==> src/rtl/alu_muldiv_unit_if.sv <==
// rtl/alu_muldiv_unit_if.sv - command/result bundle between the control unit and the mul/div unit
//   master : drives start, funct, opA, opB; observes busy, done, illegal, hi, lo, result
//   slave  : the mul/div unit itself (opposite directions)
interface alu_muldiv_unit_if #(
  parameter int WIDTH = 32
);
  logic             start;
  logic [5:0]       funct;
  logic [WIDTH-1:0] opA;
  logic [WIDTH-1:0] opB;
  logic             busy;
  logic             done;
  logic             illegal;
  logic [WIDTH-1:0] hi;
  logic [WIDTH-1:0] lo;
  logic [WIDTH-1:0] result;

  modport master (
    output start, funct, opA, opB,
    input  busy, done, illegal, hi, lo, result
  );

  modport slave (
    input  start, funct, opA, opB,
    output busy, done, illegal, hi, lo, result
  );
endinterface

==> src/rtl/alu_muldiv_unit.sv <==
// rtl/alu_muldiv_unit.sv - multi-cycle MULT/MULTU/DIV/DIVU with HI/LO and MFHI/MTHI/MFLO/MTLO
//   clk     : rising-edge clock
//   rst_n   : asynchronous active-low reset
//   bus     : slave side of alu_muldiv_unit_if
//             start/funct/opA/opB in; busy/done/illegal pulses, hi/lo registers,
//             result = hi (MFHI) / lo (MFLO) / 0 combinationally
module alu_muldiv_unit #(
  parameter int WIDTH = 32
) (
  input  logic               clk,
  input  logic               rst_n,
  alu_muldiv_unit_if.slave   bus
);

  localparam int CW = $clog2(WIDTH);
  localparam logic [CW-1:0] LAST = CW'(WIDTH - 1);

  localparam logic [5:0] F_MFHI  = 6'h10;
  localparam logic [5:0] F_MTHI  = 6'h11;
  localparam logic [5:0] F_MFLO  = 6'h12;
  localparam logic [5:0] F_MTLO  = 6'h13;
  localparam logic [5:0] F_MULT  = 6'h18;
  localparam logic [5:0] F_MULTU = 6'h19;
  localparam logic [5:0] F_DIV   = 6'h1A;
  localparam logic [5:0] F_DIVU  = 6'h1B;

  typedef enum logic [1:0] {S_IDLE, S_CALC, S_FIX, S_DONE} state_t;

  state_t               state_q, state_d;
  logic [CW-1:0]        cnt_q, cnt_d;
  logic [2*WIDTH-1:0]   acc_q, acc_d;      // mul: {partial, multiplier}; div: {remainder, quotient}
  logic [WIDTH-1:0]     b_q, b_d;          // multiplicand or divisor magnitude
  logic                 is_div_q, is_div_d;
  logic                 neg_lo_q, neg_lo_d; // negate product / quotient in FIX
  logic                 neg_hi_q, neg_hi_d; // negate remainder in FIX
  logic [WIDTH-1:0]     hi_q, hi_d;
  logic [WIDTH-1:0]     lo_q, lo_d;
  logic                 illegal_q, illegal_d;

  // Operand magnitudes for the signed forms; unsigned forms pass through.
  logic             is_signed, a_neg, b_neg;
  logic [WIDTH-1:0] a_abs, b_abs;
  assign is_signed = (bus.funct == F_MULT) || (bus.funct == F_DIV);
  assign a_neg     = is_signed & bus.opA[WIDTH-1];
  assign b_neg     = is_signed & bus.opB[WIDTH-1];
  assign a_abs     = a_neg ? -bus.opA : bus.opA;
  assign b_abs     = b_neg ? -bus.opB : bus.opB;

  // Shift-add step: add multiplicand to the upper half when the current
  // multiplier bit is set, then shift the whole accumulator right; the carry
  // out of the add becomes the new top bit.
  logic [WIDTH:0]       mul_sum;
  logic [2*WIDTH-1:0]   mul_step;
  assign mul_sum  = {1'b0, acc_q[2*WIDTH-1:WIDTH]} + {1'b0, b_q};
  assign mul_step = acc_q[0] ? {mul_sum, acc_q[WIDTH-1:1]}
                             : {1'b0, acc_q[2*WIDTH-1:1]};

  // Restoring divide step: shift {rem, quo} left, trial-subtract the divisor
  // from the widened remainder, keep the difference only if it did not borrow.
  logic [WIDTH:0]       rem_sh, diff;
  logic [2*WIDTH-1:0]   div_step;
  assign rem_sh   = acc_q[2*WIDTH-1:WIDTH-1];
  assign diff     = rem_sh - {1'b0, b_q};
  assign div_step = diff[WIDTH] ? {rem_sh[WIDTH-1:0], acc_q[WIDTH-2:0], 1'b0}
                                : {diff[WIDTH-1:0],   acc_q[WIDTH-2:0], 1'b1};

  logic [2*WIDTH-1:0] acc_neg;
  logic [WIDTH-1:0]   quo_neg, rem_neg;
  assign acc_neg = -acc_q;
  assign quo_neg = -acc_q[WIDTH-1:0];
  assign rem_neg = -acc_q[2*WIDTH-1:WIDTH];

  // State register
  always_ff @(posedge clk or negedge rst_n) begin
    if (!rst_n) state_q <= S_IDLE;
    else        state_q <= state_d;
  end

  // Datapath registers
  always_ff @(posedge clk or negedge rst_n) begin
    if (!rst_n) begin
      cnt_q     <= '0;
      acc_q     <= '0;
      b_q       <= '0;
      is_div_q  <= 1'b0;
      neg_lo_q  <= 1'b0;
      neg_hi_q  <= 1'b0;
      hi_q      <= '0;
      lo_q      <= '0;
      illegal_q <= 1'b0;
    end else begin
      cnt_q     <= cnt_d;
      acc_q     <= acc_d;
      b_q       <= b_d;
      is_div_q  <= is_div_d;
      neg_lo_q  <= neg_lo_d;
      neg_hi_q  <= neg_hi_d;
      hi_q      <= hi_d;
      lo_q      <= lo_d;
      illegal_q <= illegal_d;
    end
  end

  // Next state
  always_comb begin
    state_d = state_q;
    case (state_q)
      S_IDLE: begin
        if (bus.start) begin
          case (bus.funct)
            F_MULT, F_MULTU: state_d = S_CALC;
            F_DIV, F_DIVU:   state_d = (bus.opB == '0) ? S_DONE : S_CALC;
            default:         state_d = S_IDLE;
          endcase
        end
      end
      S_CALC:  if (cnt_q == LAST) state_d = S_FIX;
      S_FIX:   state_d = S_DONE;
      S_DONE:  state_d = S_IDLE;
      default: state_d = S_IDLE;
    endcase
  end

  // Datapath next values
  always_comb begin
    cnt_d     = cnt_q;
    acc_d     = acc_q;
    b_d       = b_q;
    is_div_d  = is_div_q;
    neg_lo_d  = neg_lo_q;
    neg_hi_d  = neg_hi_q;
    hi_d      = hi_q;
    lo_d      = lo_q;
    illegal_d = 1'b0;
    case (state_q)
      S_IDLE: begin
        if (bus.start) begin
          case (bus.funct)
            F_MTHI: hi_d = bus.opA;
            F_MTLO: lo_d = bus.opA;
            F_MFHI, F_MFLO: ;
            F_MULT, F_MULTU: begin
              acc_d    = {{WIDTH{1'b0}}, b_abs};
              b_d      = a_abs;
              is_div_d = 1'b0;
              neg_lo_d = a_neg ^ b_neg;
              neg_hi_d = a_neg ^ b_neg;
              cnt_d    = '0;
            end
            F_DIV, F_DIVU: begin
              if (bus.opB == '0) begin
                hi_d = bus.opA;
                lo_d = '1;
              end else begin
                acc_d    = {{WIDTH{1'b0}}, a_abs};
                b_d      = b_abs;
                is_div_d = 1'b1;
                neg_lo_d = a_neg ^ b_neg;
                neg_hi_d = a_neg;   // remainder follows the dividend
                cnt_d    = '0;
              end
            end
            default: illegal_d = 1'b1;
          endcase
        end
      end
      S_CALC: begin
        acc_d = is_div_q ? div_step : mul_step;
        cnt_d = cnt_q + CW'(1);
      end
      S_FIX: begin
        if (is_div_q) begin
          lo_d = neg_lo_q ? quo_neg : acc_q[WIDTH-1:0];
          hi_d = neg_hi_q ? rem_neg : acc_q[2*WIDTH-1:WIDTH];
        end else begin
          {hi_d, lo_d} = neg_lo_q ? acc_neg : acc_q;
        end
      end
      default: ;
    endcase
  end

  // Outputs
  always_comb begin
    bus.busy    = (state_q == S_CALC) || (state_q == S_FIX);
    bus.done    = (state_q == S_DONE);
    bus.illegal = illegal_q;
    bus.hi      = hi_q;
    bus.lo      = lo_q;
    case (bus.funct)
      F_MFHI:  bus.result = hi_q;
      F_MFLO:  bus.result = lo_q;
      default: bus.result = '0;
    endcase
  end

endmodule

==> src/flat_wrapper.sv <==
// flat-port wrapper written by rule: the top's interface ports become plain ports
module alu_muldiv_unit_flat 
#(
  parameter int WIDTH = 32
)
  (clk, rst_n, bus_start, bus_funct, bus_opA, bus_opB, bus_busy, bus_done, bus_illegal, bus_hi, bus_lo, bus_result);
  alu_muldiv_unit_if #(.WIDTH(WIDTH)) bus_i ();
  input  logic clk;
  input  logic rst_n;
  input wire logic [$bits(bus_i.start)-1:0] bus_start;
  input wire logic [$bits(bus_i.funct)-1:0] bus_funct;
  input wire logic [$bits(bus_i.opA)-1:0] bus_opA;
  input wire logic [$bits(bus_i.opB)-1:0] bus_opB;
  output wire logic [$bits(bus_i.busy)-1:0] bus_busy;
  output wire logic [$bits(bus_i.done)-1:0] bus_done;
  output wire logic [$bits(bus_i.illegal)-1:0] bus_illegal;
  output wire logic [$bits(bus_i.hi)-1:0] bus_hi;
  output wire logic [$bits(bus_i.lo)-1:0] bus_lo;
  output wire logic [$bits(bus_i.result)-1:0] bus_result;
  assign bus_i.start = bus_start;
  assign bus_i.funct = bus_funct;
  assign bus_i.opA = bus_opA;
  assign bus_i.opB = bus_opB;
  assign bus_busy = bus_i.busy;
  assign bus_done = bus_i.done;
  assign bus_illegal = bus_i.illegal;
  assign bus_hi = bus_i.hi;
  assign bus_lo = bus_i.lo;
  assign bus_result = bus_i.result;
  alu_muldiv_unit #(.WIDTH(WIDTH)) u_core (.clk(clk), .rst_n(rst_n), .bus(bus_i));
endmodule
==> config.mk <==
export PLATFORM = ihp-sg13g2
export DESIGN_NAME = alu_muldiv_unit_flat
export DESIGN_NICKNAME = d
export VERILOG_FILES = /design/src/rtl/alu_muldiv_unit_if.sv /design/src/rtl/alu_muldiv_unit.sv /design/src/flat_wrapper.sv
export SDC_FILE = /design/constraint.sdc
export NUM_CORES = 1
export LEC_CHECK = 0
export BUFFER_PORTS_ARGS = -buffer_cell sg13g2_buf_2
export CORE_ASPECT_RATIO = 0.7
export CORE_MARGIN = 30
export CORE_UTILIZATION = 55
export CTS_CLUSTER_DIAMETER = 50
export DETAILED_ROUTE_END_ITERATION = 16
export PLACE_DENSITY = 0.85
export SYNTH_ARGS = -nofsm -noshare
export SYNTH_HDL_FRONTEND = slang
export SYNTH_SLANG_ARGS = --single-unit
export TNS_END_PERCENT = 1
==> constraint.sdc <==
create_clock -name clk -period 4.5 [get_ports clk]
set_input_delay 1.125 -clock clk [delete_from_list [all_inputs] [get_ports clk]]
set_output_delay 1.125 -clock clk [all_outputs]
set_load 0.01 [all_outputs]
# == After elaboration in Yosys (flattened, before gate mapping) ==
# Index checks and enable logic that the tools add are counted.
# Widths: inputs -> output; s select.
# word_totals
reg_bits,171
in_bits,73
out_inout_bits,99
word_cells,99
# classes
addsub,8
reduce_logical,15
eq_ne,20
n_bitwise,3
n_mux,43
# ops
operator,count
$mux 64,6
$pmux 32 s2,6
$mux 32,11
$pmux 64 s2,2
$neg 32->32,4
$neg 64->64,1
$eq 6x5->1 const B,8
$add 32x32->33,1
$sub 33x32->33,1
$logic_not 32->1,1
$pmux 5 s2,2
$reduce_and 4->1,4
$ne 3x3->1 const B,4
$mux 5,2
$pmux 2 s4,1
$reduce_or 8->1,1
$mux 1,6
$mux 2,3
$pmux 1 s2,3
$reduce_bool 2->1,3
$add 5x1->5 const B,1
$eq 5x5->1 const B,1
$eq 2x2->1 const B,2
$ne 2x2->1 const B,2
10 further kinds,13

# == Depth between registers and ports, before layout ==
# Gate-level depths: netlist (run 1).
# depth
ltp_word,8
depth_mapped,20
depth_no_buf,14

# == Least setup slack after synthesis (run 1) ==
# Ideal clock, no wire load.
# synth_path
path_kind,input to register
startpoint,input bus_opA[3]
endpoint,register u_core.acc_q[31]
path_stages,19
slack_ns,1.158
setup_time_ns,0.117
arrival_time_ns,3.225
required_time_ns,4.383
path_buffers,5
path_cell_list,buf_4 -> nor4_2 -> and4_1 -> buf_2 -> nand4_1 -> or4_1 -> buf_1 -> or3_1 -> buf_2 -> nor4_2 -> nand3b_1 -> buf_2 -> nor3_2 -> nand2b_2 -> nor4_2 -> a22oi_1 -> mux2_1 -> a21oi_1 -> a21o_1
# synth_via
elab_chain_len,6
# synth_lines
element,line,text
start: declaration,flat_wrapper.sv:12,input wire logic [$bits(bus_i.opA)-1:0] bus_opA;
$neg 32->32,alu_muldiv_unit.sv:46,assign a_abs = a_neg ? -bus.opA : bus.opA;
$mux 32,alu_muldiv_unit.sv:46,
$mux 64,alu_muldiv_unit.sv:151,if (bus.opB == '0) begin
$pmux 64 s2,alu_muldiv_unit.sv:138,case (bus.funct)
$mux 64,alu_muldiv_unit.sv:137,if (bus.start) begin
$pmux 64 s2,alu_muldiv_unit.sv:135,case (state_q)
end signal: assignment,alu_muldiv_unit.sv:83,acc_q <= '0;
end signal: assignment,alu_muldiv_unit.sv:93,acc_q <= acc_d;
end: declaration,alu_muldiv_unit.sv:31,"logic [2*WIDTH-1:0] acc_q, acc_d;"
# Every way passes these cells. The select of a mux whose other input is x is not followed.
# A chain may end at the register's enable or synchronous reset.

# == Worst setup path after layout (run 1) ==
# layout_path
startpoint,input bus_opB[0]
endpoint,register u_core.b_q[28]
# layout_via
elab_chain_len,4
word_cells_on_any_way,7
cone_classes,add/sub (1); eq/ne (1); mux (3); reduce/logical (2)
# layout_lines
element,line,text
start: declaration,flat_wrapper.sv:13,input wire logic [$bits(bus_i.opB)-1:0] bus_opB;
$neg 32->32,alu_muldiv_unit.sv:47,assign b_abs = b_neg ? -bus.opB : bus.opB;
$mux 32,alu_muldiv_unit.sv:47,
$mux 32,alu_muldiv_unit.sv:151,
$pmux 32 s2,alu_muldiv_unit.sv:138,
end signal: assignment,alu_muldiv_unit.sv:84,b_q <= '0;
end signal: assignment,alu_muldiv_unit.sv:94,b_q <= b_d;
end: declaration,alu_muldiv_unit.sv:32,"logic [WIDTH-1:0] b_q, b_d;"
# Several ways; a longest one is shown, not always the timed one. The select of a mux whose other input is x is not followed.

==> results of run 1 <==
==> cells in the mapped netlist, types with 31 or more instances <==
cell type | count | area share, %
buf_2 | 70 | 2.2
nor3_1 | 70 | 2.2
nand2b_1 | 31 | 0.95
dfrbpq_1 | 171 | 28
a221oi_1 | 77 | 3.8
a21oi_1 | 202 | 6.2
nor2_1 | 240 | 5.9
xor2_1 | 61 | 3.0
nand2_1 | 208 | 5.1
xnor2_1 | 171 | 8.4
nand3_1 | 47 | 1.4
and2_1 | 47 | 1.4
a21o_1 | 74 | 3.2
nor2b_1 | 71 | 2.2
o21ai_1 | 229 | 7.0
mux2_1 | 72 | 4.4
inv_1 | 85 | 1.6
a22oi_1 | 32 | 1.2
buf_1 | 217 | 5.3
==> worst register-to-register path, delay by kind of cell (launching register included) <==
kind / cells / stage delay, ns
XOR/XNOR: 1 / 0.14
AND/OR/NAND/NOR: 6 / 1.11
flip-flops: 1 / 0.27
AO/OA/AOI/OAI: 7 / 1.22
buffers and inverters: 3 / 0.57
==> layout make-up <==
cell class | instances | area share, %
Multi-Input combinational cell | 1744 | 56.9
Sequential cell | 171 | 26.4
Timing Repair Buffer | 405 | 10.3
Clock buffer | 49 | 4.74
Inverter | 85 | 1.46
Clock inverter | 11 | 0.189
==> worst paths after layout <==
check                                               end  slack, ns  cells past startpoint
setup / recovery             u_core.b_q[28]$_DFFE_PN0P_       0.72                     16
hold / removal                u_core.b_q[6]$_DFFE_PN0P_       0.29                      2
setup reg to reg           u_core.acc_q[36]$_DFFE_PN0P_       1.07                     17
hold reg to reg               u_core.b_q[6]$_DFFE_PN0P_       0.29                      2
max in group asynchronous  u_core.acc_q[54]$_DFFE_PN0P_       2.57                      4
min in group asynchronous  u_core.acc_q[14]$_DFFE_PN0P_       1.02                      1
==> logic make-up (layout without fill, tap and decap cells) <==
kind of cell / after synthesis / in the layout / share of synthesized area, %
xor gates and xnor gates: 232 / 232 / 11.4
AOI/OAI and AO/OA: 616 / 616 / 21.5
and+or+nand+nor: 824 / 824 / 23.9
DFF: 171 / 171 / 28.4
buffers and inverters: 395 / 550 / 10.4
muxes: 72 / 72 / 4.43
==> where the power goes <==
part / switching [mW] / total, mW / internal, mW
Sequential: 0.582 / 3.66 / 3.08
Clock: 0.539 / 1.60 / 1.06
Combinational: 3.35 / 5.53 / 2.18
Total: 4.47 / 10.8 / 6.32
==> metal layers <==
layer,vias up,wire [um]
Metal5,-,303
Metal3,1081,35100
Metal1,8210,-
Metal4,26,7240
Metal2,8255,36300
==> state kept, by name, summed over array words and instances, names as in the netlist <==
register and count:
u_core.neg_hi_q 1, u_core.is_div_q 1, u_core.b_q 32, u_core.state_q 2, u_core.neg_lo_q 1, u_core.acc_q 64
u_core.bus.hi 32, u_core.bus.illegal 1, u_core.bus.lo 32, u_core.cnt_q 5
==> metrics by stage <==
step	util (%)	instances	worst slack [ns]	total power [mW]	hold slack, ns
final	59.5	2465	0.725	10.8	0.287
after detailed placement	56.6	2405	0.476	9.00	0.278
after global routing	59.5	2465	0.576	11.4	0.300
after floorplan	-	2310	1.16	7.61	0.271
after global placement	56.6	2405	0.675	8.76	0.274
after CTS	59.5	2465	0.880	10.6	0.285
==> flow_summary_export.csv, run 1 <==
group,metric,value,unit
synth,yosysWarnings,1,
layout,fin_nets,2529,
floorplanning,core,53300,sq um
worst_setup_path,worstSetupStartpoint,"bus_opB[0]",
synth,synth_cell_type_count,36,
cts,clk_pin_slew_worst_paths,0.03,ns
worst_setup_path,crit_family,"simple AND/OR/NAND/NOR gates",
layout,layout_commonest_cell,"nor2_1",
worst_setup_path,cp-end-kind,"flop",
place,gp_congestion,0.541,
timing,rsz0062_at_grt,"false",
cts,ctsLongestPathBuffers,3,
layout,area_growth,7.59,%
worst_setup_path,cpMaxStageDelayCell,"and4_1",
global_routing,grt.total_usage,11.8,%
cts,cts_resized,0,
global_routing,grt_pass1_wl,119000,um
timing,post-route-period-util,83.9,%
cts,cts_setup_buffers,0,
worst_setup_path,required,4.74,ns
worst_setup_path,cpMostUsedCell,"and4_1",
drt,vias,17600,
floorplanning,die_x,337,um
run_status,violations,"max-fanout violations",
drt,initialDrtViolationCount,1334,
cts,cts_htree_levels,5,
timing,drv_fanout,1,
layout,design_area,31700,sq um
cts,root_buffer,"buf_8",
place,port_buffers,171,
global_routing,grt_antenna_before_repair,0,
timing,tightest_slew,0.471,ns
synth,synth_ff_type,"dfrbpq_1",
synth,synth.yosys.seq_area_share,28.4,%
worst_setup_path,worstSetupPathType,"input port to flop",
floorplanning,tap_cells,0,
synth,synth_area,29500,sq um
global_routing,grt_util_metal3,18.9,%
cts,cts_tree,"done",
global_routing,metal4_usage,1.28,%
timing,period_minus_slack,3.78,ns
drt,antenna_left,0,
floorplanning,pin_count,172,
layout,multiInputGateArea,18100,sq um
synth,ys_ff_latch,171,
job,max_cap_viol_count,0,
layout,antenna_cells,0,
cts,numCtsBuffers,49,
timing,setup_viol,0,
drt,viasPerCell,7.13,
worst_setup_path,critPathBufInv,3,
global_routing,grt_max_degree,17,
synth,netlist_instances,2310,
worst_setup_path,r2r-start,"u_core.b_q[0]$_DFFE_PN0P_",
power_and_ir_drop,power.leakage,1540,nW
min_path,hold_start,"u_core.b_q[6]$_DFFE_PN0P_",
place,place_area,30200,sq um
layout,layout-drive-gt1-share,9.78,%
run_status,status,"finished, violations left",
place,dp_hpwl,63200,um
cts,cts_hold_buffers,0,
layout,seqCellArea,8380,sq um
global_routing,busiest_layer,"Metal2",
floorplanning,die_y,254,um
floorplanning,std_cell_rows,51,
timing,final-max-slew-violation-count,0,
drt,drc,0,
drt,wire_per_inst,32.0,um
timing,fin_skew,0.00866,ns
global_routing,grt-ovfl-total,0,
cts,clock_latency,0.38,ns
global_routing,grt_pass1_vias,16600,
floorplanning,start_util,55.3,%
cts,clock_sinks,171,
synth,syn-num-nets,2383,
synth,avgSynthCellArea,12.8,sq um
timing,finalHoldViolations,0,
worst_setup_path,path_cells,"buf_2 > nor4_1 > and4_1 > and4_1 > and4_1 > nand3_1 > nor2_2 > and4_1 > nand2_2 > a21oi_1 > nor2_1 > nand2_1 > buf_1 > buf_1 > nand2_1 > o21ai_1",
worst_setup_path,crit_fanout,8,
timing,fin_setup_tns,0,ns
timing,slew_headroom,81.2,%
power_and_ir_drop,power_density,340,nW/um^2
min_path,hold_class,"flop to flop",
layout,layout_common_cells,"nor2_1, buf_1, o21ai_1, nand2_1, a21oi_1",
worst_setup_path,critPathArrivalTime,4.02,ns
floorplanning,dieArea,85400,sq um
drt,drt_wl_total,79000,um
power_and_ir_drop,ir_worst_vdd,9.04,mV
worst_setup_path,worstSetupStartpointType,"input port",
timing,timing.fmax,265,MHz
drt,firstDrtPassIters,5,
layout,filler_cell_count,2803,
global_routing,grtUsagemetal2,27.7,%
worst_setup_path,cpPeakStageDelay,0.28,ns
No activity file was read; power rests on OpenSTA's default activity.
==> inputs of run 2 (changes only) <==
==> constraint.sdc (replaced) <==
create_clock -name clk -period 4 [get_ports clk]
set_input_delay 1 -clock clk [delete_from_list [all_inputs] [get_ports clk]]
set_output_delay 1 -clock clk [all_outputs]
set_load 0.01 [all_outputs]
==> flow_summary_export.csv, run 2 (synthesis results as in run 1) <==
group,metric,value,unit
cts,cts_htree_levels,5,
global_routing,grt-ovfl-total,0,
worst_setup_path,cp-end-kind,"flop",
cts,cts_hold_buffers,0,
drt,initialDrtViolationCount,1368,
layout,antenna_cells,0,
floorplanning,die_x,337,um
timing,timing.fmax,269,MHz
power_and_ir_drop,p_int,7.13,mW
cts,numCtsBuffers,49,
worst_setup_path,required,4.25,ns
layout,fin_nets,2539,
layout,area_growth,7.94,%
timing,fin_setup_tns,0,ns
drt,antenna_left,0,
floorplanning,start_util,55.3,%
floorplanning,tap_cells,0,
layout,layout_commonest_cell,"nor2_1",
timing,tightest_slew,0.679,ns
timing,slew_headroom,72.9,%
timing,post-route-period-util,92.8,%
timing,finalHoldViolations,0,
timing,fin_skew,0.0102,ns
power_and_ir_drop,comb_power_share,51.6,%
power_and_ir_drop,power_density,384,nW/um^2
layout,layout-drive-gt1-share,10.1,%
timing,whs,0.307,ns
job,max_cap_viol_count,0,
drt,vias,17500,
layout,largest_register_ffs,64,
layout,design_area,31800,sq um
floorplanning,core,53300,sq um
floorplanning,pin_count,172,
worst_setup_path,r2r_cells,16,
run_status,violations,"max-fanout violations",
drt,drt_wl_total,79900,um
global_routing,grt_antenna_before_repair,0,
power_and_ir_drop,p_sw,5.09,mW
drt,drc,0,
timing,rsz0062_at_grt,"false",
worst_setup_path,crit_fanout,8,
power_and_ir_drop,switching_share,41.7,%
cts,root_buffer,"buf_8",
layout,filler_cell_count,2788,
drt,firstDrtPassIters,5,
cts,clock_sinks,171,
cts,clock_latency,0.37,ns
cts,cts_tree,"done",
layout,layout_common_cells,"nor2_1, buf_1, o21ai_1, nand2_1, a21oi_1",
global_routing,grt_max_degree,17,
cts,cts_resized,0,
layout,fin_cells,2475,
place,port_buffers,171,
min_path,min_path_cells,1,
floorplanning,std_cell_rows,51,
global_routing,grt_pass1_vias,16800,
drt,wire_per_inst,32.3,um
drt,viasPerCell,7.08,
timing,final-max-slew-violation-count,0,
cts,cts_setup_buffers,0,
place,place_area,30300,sq um
cts,ctsLongestPathBuffers,3,
global_routing,grt.total_usage,11.9,%
power_and_ir_drop,ir_worst_vdd,25.3,mV
drt,metal3_length,35300,um
timing,period_minus_slack,3.71,ns
drt,wl_metal2,37600,um
drt,metal4_length,6760,um
min_path,hold_class,"flop to flop",
worst_setup_path,worstSetupStartpointType,"flop",
place,dp.cells,2415,
floorplanning,die_y,254,um
power_and_ir_drop,clkPwrFrac,14.8,%
layout,regMostFlops,"u_core.acc_q",
floorplanning,dieArea,85400,sq um
timing,drv_fanout,1,
power_and_ir_drop,power_frac_seq,33.6,%
worst_setup_path,worstSetupPathType,"flop to flop",
place,gp_congestion,0.545,
cts,clk_pin_slew_worst_paths,0.03,ns
global_routing,grt_pass1_wl,121000,um
place,dp_hpwl,64700,um
timing,setup_viol,0,
run_status,status,"finished, violations left",
power_and_ir_drop,power.leakage,1540,nW
worst_setup_path,critPathArrivalTime,3.97,ns
==> run 2: cell types whose count changed in the layout (fill, tap and decap cells not counted), sizes merged <==
| cell | change |
|---|---|
| buf | +10 |
==> run 2: through the flow <==
stage | setup slack (ns) | total power [mW] | util, %
after floorplan | 0.783 | 8.56 | -
after global placement | 0.372 | 9.89 | 56.8
after detailed placement | 0.271 | 10.2 | 56.8
after CTS | 0.460 | 12.0 | 59.7
after global routing | 0.178 | 12.9 | 59.7
final | 0.287 | 12.2 | 59.7
==> run 2: cell type report <==
cell class	instances	area [sq um]	share of cell area (%)
multi-input cells	1744	18100	56.7
flip-flops and latches	171	8380	26.3
repair buffers	415	3370	10.6
clock buffers	49	1500	4.73
inverters	85	463	1.45
clock inverters	11	59.9	0.188
==> run 2: power by group through the flow <==
stage / combinational, mW / clock (mW) / sequential (mW)
after floorplan: 4.86 / 0 / 3.70
after global placement: 5.82 / 0 / 4.07
after detailed placement: 6.08 / 0 / 4.09
after CTS: 6.14 / 1.79 / 4.08
after global routing: 6.84 / 1.87 / 4.18
final: 6.30 / 1.81 / 4.11
==> run 2: per-layer routing <==
| layer | up-vias | global-route usage [%] | share of wire [%] |
|---|---|---|---|
| Metal1 | 8228 | - | - |
| Metal2 | 8156 | 28.5 | 47 |
| Metal3 | 1109 | 19.1 | 44 |
| Metal4 | 19 | 0.884 | 8.5 |
| Metal5 | - | 0.0481 | 0.29 |
==> run 2: worst max-delay path, cell delays in order, from the launching register on <==
cell	delay [ns]
dfrbpq_1	0.30
nor2b_1	0.21
a21oi_1	0.15
a221oi_1	0.21
o21ai_1	0.21
nand3_1	0.12
a22oi_1	0.12
nor2_1	0.16
a221oi_1	0.24
buf_1	0.19
o21ai_1	0.15
nand4_1	0.59
buf_2	0.28
nor4_1	0.23
xnor2_1	0.15
a21oi_1	0.14
a21o_1	0.14
==> run 2: path summary, 6_finish.rpt <==
check	startpoint	slack [ns]	end
worst min-delay path	u_core.cnt_q[4]$_DFFE_PN0P_	0.31	u_core.cnt_q[4]$_DFFE_PN0P_
worst max-delay path	u_core.b_q[0]$_DFFE_PN0P_	0.29	u_core.acc_q[36]$_DFFE_PN0P_
worst min register to register	u_core.cnt_q[4]$_DFFE_PN0P_	0.31	u_core.cnt_q[4]$_DFFE_PN0P_
min in group asynchronous	rst_n	0.91	u_core.acc_q[6]$_DFFE_PN0P_
max in group asynchronous	rst_n	2.06	u_core.acc_q[53]$_DFFE_PN0P_
worst max register to register	u_core.b_q[0]$_DFFE_PN0P_	0.29	u_core.acc_q[36]$_DFFE_PN0P_
==> inputs of run 3 (changes only) <==
--- a/config.mk
+++ b/config.mk
@@ -8,10 +8,11 @@
 export BUFFER_PORTS_ARGS = -buffer_cell sg13g2_buf_2
 export CORE_ASPECT_RATIO = 0.7
 export CORE_MARGIN = 30
-export CORE_UTILIZATION = 55
+export CORE_UTILIZATION = 49
 export CTS_CLUSTER_DIAMETER = 50
 export DETAILED_ROUTE_END_ITERATION = 16
-export PLACE_DENSITY = 0.85
+export PLACE_DENSITY = 0.78
+export RECOVER_POWER = 25
 export SYNTH_ARGS = -nofsm -noshare
 export SYNTH_HDL_FRONTEND = slang
 export SYNTH_SLANG_ARGS = --single-unit
==> flow_summary_export.csv, run 3 (synthesis results as in run 1) <==
group,metric,value,unit
run_status,status,"finished, violations left",
run_status,violations,"max-fanout violations",
timing,rsz0062_at_grt,"false",
min_path,min_path_cells,2,
layout,antenna_cells,0,
cts,root_buffer,"buf_16",
drt,drc,0,
cts,ctsLongestPathBuffers,3,
worst_setup_path,crit_family,"simple AND/OR/NAND/NOR gates",
power_and_ir_drop,p_int,7.70,mW
drt,antenna_left,0,
worst_setup_path,worstSetupPathType,"input port to flop",
worst_setup_path,cp-end-kind,"flop",
floorplanning,pin_count,172,
cts,cts_resized,0,
timing,period_minus_slack,3.61,ns
cts,cts_htree_levels,5,
cts,cts_hold_buffers,0,
layout,multiInputGateArea,18100,sq um
worst_setup_path,cpPeakStageDelay,0.28,ns
worst_setup_path,cp.depth,16,
floorplanning,die_x,353,um
timing,finalHoldViolations,0,
cts,cts_tree,"done",
global_routing,grt_max_degree,17,
timing,slew_headroom,78.2,%
layout,filler_cell_count,3348,
layout,layout_common_cells,"buf_1, nor2_1, o21ai_1, nand2_1, a21oi_1",
timing,fin_skew,0.0109,ns
power_and_ir_drop,power.leakage,1900,nW
min_path,hold_class,"flop to flop",
layout,seqCellArea,8380,sq um
timing,timing.fmax,277,MHz
floorplanning,core,59800,sq um
layout,layout-drive-gt1-share,9.62,%
floorplanning,std_cell_rows,54,
timing,final-max-slew-violation-count,0,
power_and_ir_drop,switching_share,40.1,%
worst_setup_path,critPathArrivalTime,3.78,ns
global_routing,grt_pass1_vias,17000,
global_routing,grt_antenna_before_repair,0,
timing,setup_viol,0,
place,dp_hpwl,64400,um
cts,clock_latency,0.30,ns
power_and_ir_drop,ir_worst_vdd,12.5,mV
power_and_ir_drop,power_density,396,nW/um^2
worst_setup_path,r2r_cells,14,
drt,viasPerCell,6.98,
worst_setup_path,cpMostUsedCell,"and4_1",
timing,whs,0.298,ns
worst_setup_path,cpMaxStageDelayCell,"buf_1",
layout,layout_commonest_cell,"buf_1",
global_routing,grt_pass1_wl,121000,um
power_and_ir_drop,p_sw,5.15,mW
layout,area_growth,10.2,%
global_routing,grt-ovfl-total,0,
layout,fin_nets,2538,
power_and_ir_drop,power_frac_seq,32.1,%
worst_setup_path,crit_fanout,8,
floorplanning,tap_cells,0,
floorplanning,start_util,49.3,%
place,gp_congestion,0.551,
cts,clock_sinks,171,
worst_setup_path,r2r_setup_slack,0.65,ns
power_and_ir_drop,clkPwrFrac,19.4,%
cts,numCtsBuffers,49,
timing,post-route-period-util,90.3,%
job,max_cap_viol_count,0,
floorplanning,dieArea,93700,sq um
drt,drt_wl_total,80000,um
worst_setup_path,required,4.17,ns
worst_setup_path,r2r-start,"u_core.acc_q[1]$_DFFE_PN0P_",
layout,regMostFlops,"u_core.acc_q",
drt,initialDrtViolationCount,1381,
floorplanning,die_y,265,um
worst_setup_path,path_cells,"buf_2 > nor4_1 > and4_1 > and4_1 > and4_1 > nand3_1 > nor2_2 > and4_1 > nand2_2 > o21ai_1 > nand2_1 > a21oi_1 > buf_1 > buf_1 > nor2_1 > a21oi_1",
drt,firstDrtPassIters,5,
cts,cts_setup_buffers,0,
layout,largest_register_ffs,64,
min_path,hold_start,"u_core.b_q[6]$_DFFE_PN0P_",
timing,tightest_slew,0.546,ns
worst_setup_path,critPathBufInv,3,
global_routing,grt.total_usage,10.8,%
drt,vias,17300,
timing,drv_fanout,1,
worst_setup_path,worstSetupStartpoint,"bus_opB[0]",
power_and_ir_drop,comb_power_share,48.6,%
worst_setup_path,worstSetupStartpointType,"input port",
cts,clk_pin_slew_worst_paths,0.02,ns
place,port_buffers,171,
timing,fin_setup_tns,0,ns
drt,wire_per_inst,32.4,um
==> run 3: changes by cell type in the layout (fill, tap and decap cells not counted) <==
cell,change
buf_2,-11
buf_8,-34
buf_1,+11
buf_16,+33
==> run 3: power by group through the flow <==
stage,sequential [mW],combinational [mW],clock (mW)
after global routing,4.19,6.82,2.57
final,4.12,6.24,2.49
after detailed placement,4.10,6.06,0
after CTS,4.10,6.13,2.48
after global placement,4.09,5.86,0
after floorplan,3.70,4.86,0
==> run 3: worst min-delay path, cell delays in order (launching register included) <==
cell and delay, ns:
dfrbpq_1 0.18, nand2_1 0.04, o21ai_1 0.04
==> run 3: worst paths after layout <==
path	end
worst min register to register	u_core.b_q[6]$_DFFE_PN0P_
worst max-delay path	u_core.bus.hi[6]$_DFFE_PN0P_
worst min-delay path	u_core.b_q[6]$_DFFE_PN0P_
min in group asynchronous	u_core.bus.lo[9]$_DFFE_PN0P_
worst max register to register	u_core.bus.hi[29]$_DFFE_PN0P_
max in group asynchronous	u_core.b_q[28]$_DFFE_PN0P_
==> run 3: per-stage QoR <==
step | instances | utilization, % | setup WS [ns] | area, sq um | total power, mW
6_report | 2474 | 54.4 | 0.386 | 32500 | 12.9
5_1_grt | 2474 | 54.4 | 0.247 | 32500 | 13.6
4_1_cts | 2474 | 54.4 | 0.506 | 32500 | 12.7
3_5_place_dp | 2414 | 50.6 | 0.199 | 30200 | 10.2
3_3_place_gp | 2414 | 50.6 | 0.341 | 30200 | 9.95
2_1_floorplan | 2310 | - | 0.783 | 29500 | 8.56
==> run 3: cell type report <==
cell class | count | share of cell area (%)
Clock inverter | 11 | 0.184
Inverter | 85 | 1.42
Timing Repair Buffer | 414 | 10.2
Multi-Input combinational cell | 1744 | 55.6
Clock buffer | 49 | 6.84
Sequential cell | 171 | 25.8
==> run 3: metal layers <==
| metal | part of all wire (%) | track usage, % | wire length [um] |
|---|---|---|---|
| Metal2 | 47 | 25.5 | 37500 |
| Metal3 | 46 | 18.1 | 37000 |
| Metal4 | 6.4 | 0.412 | 5160 |
| Metal5 | 0.51 | 0.136 | 412 |
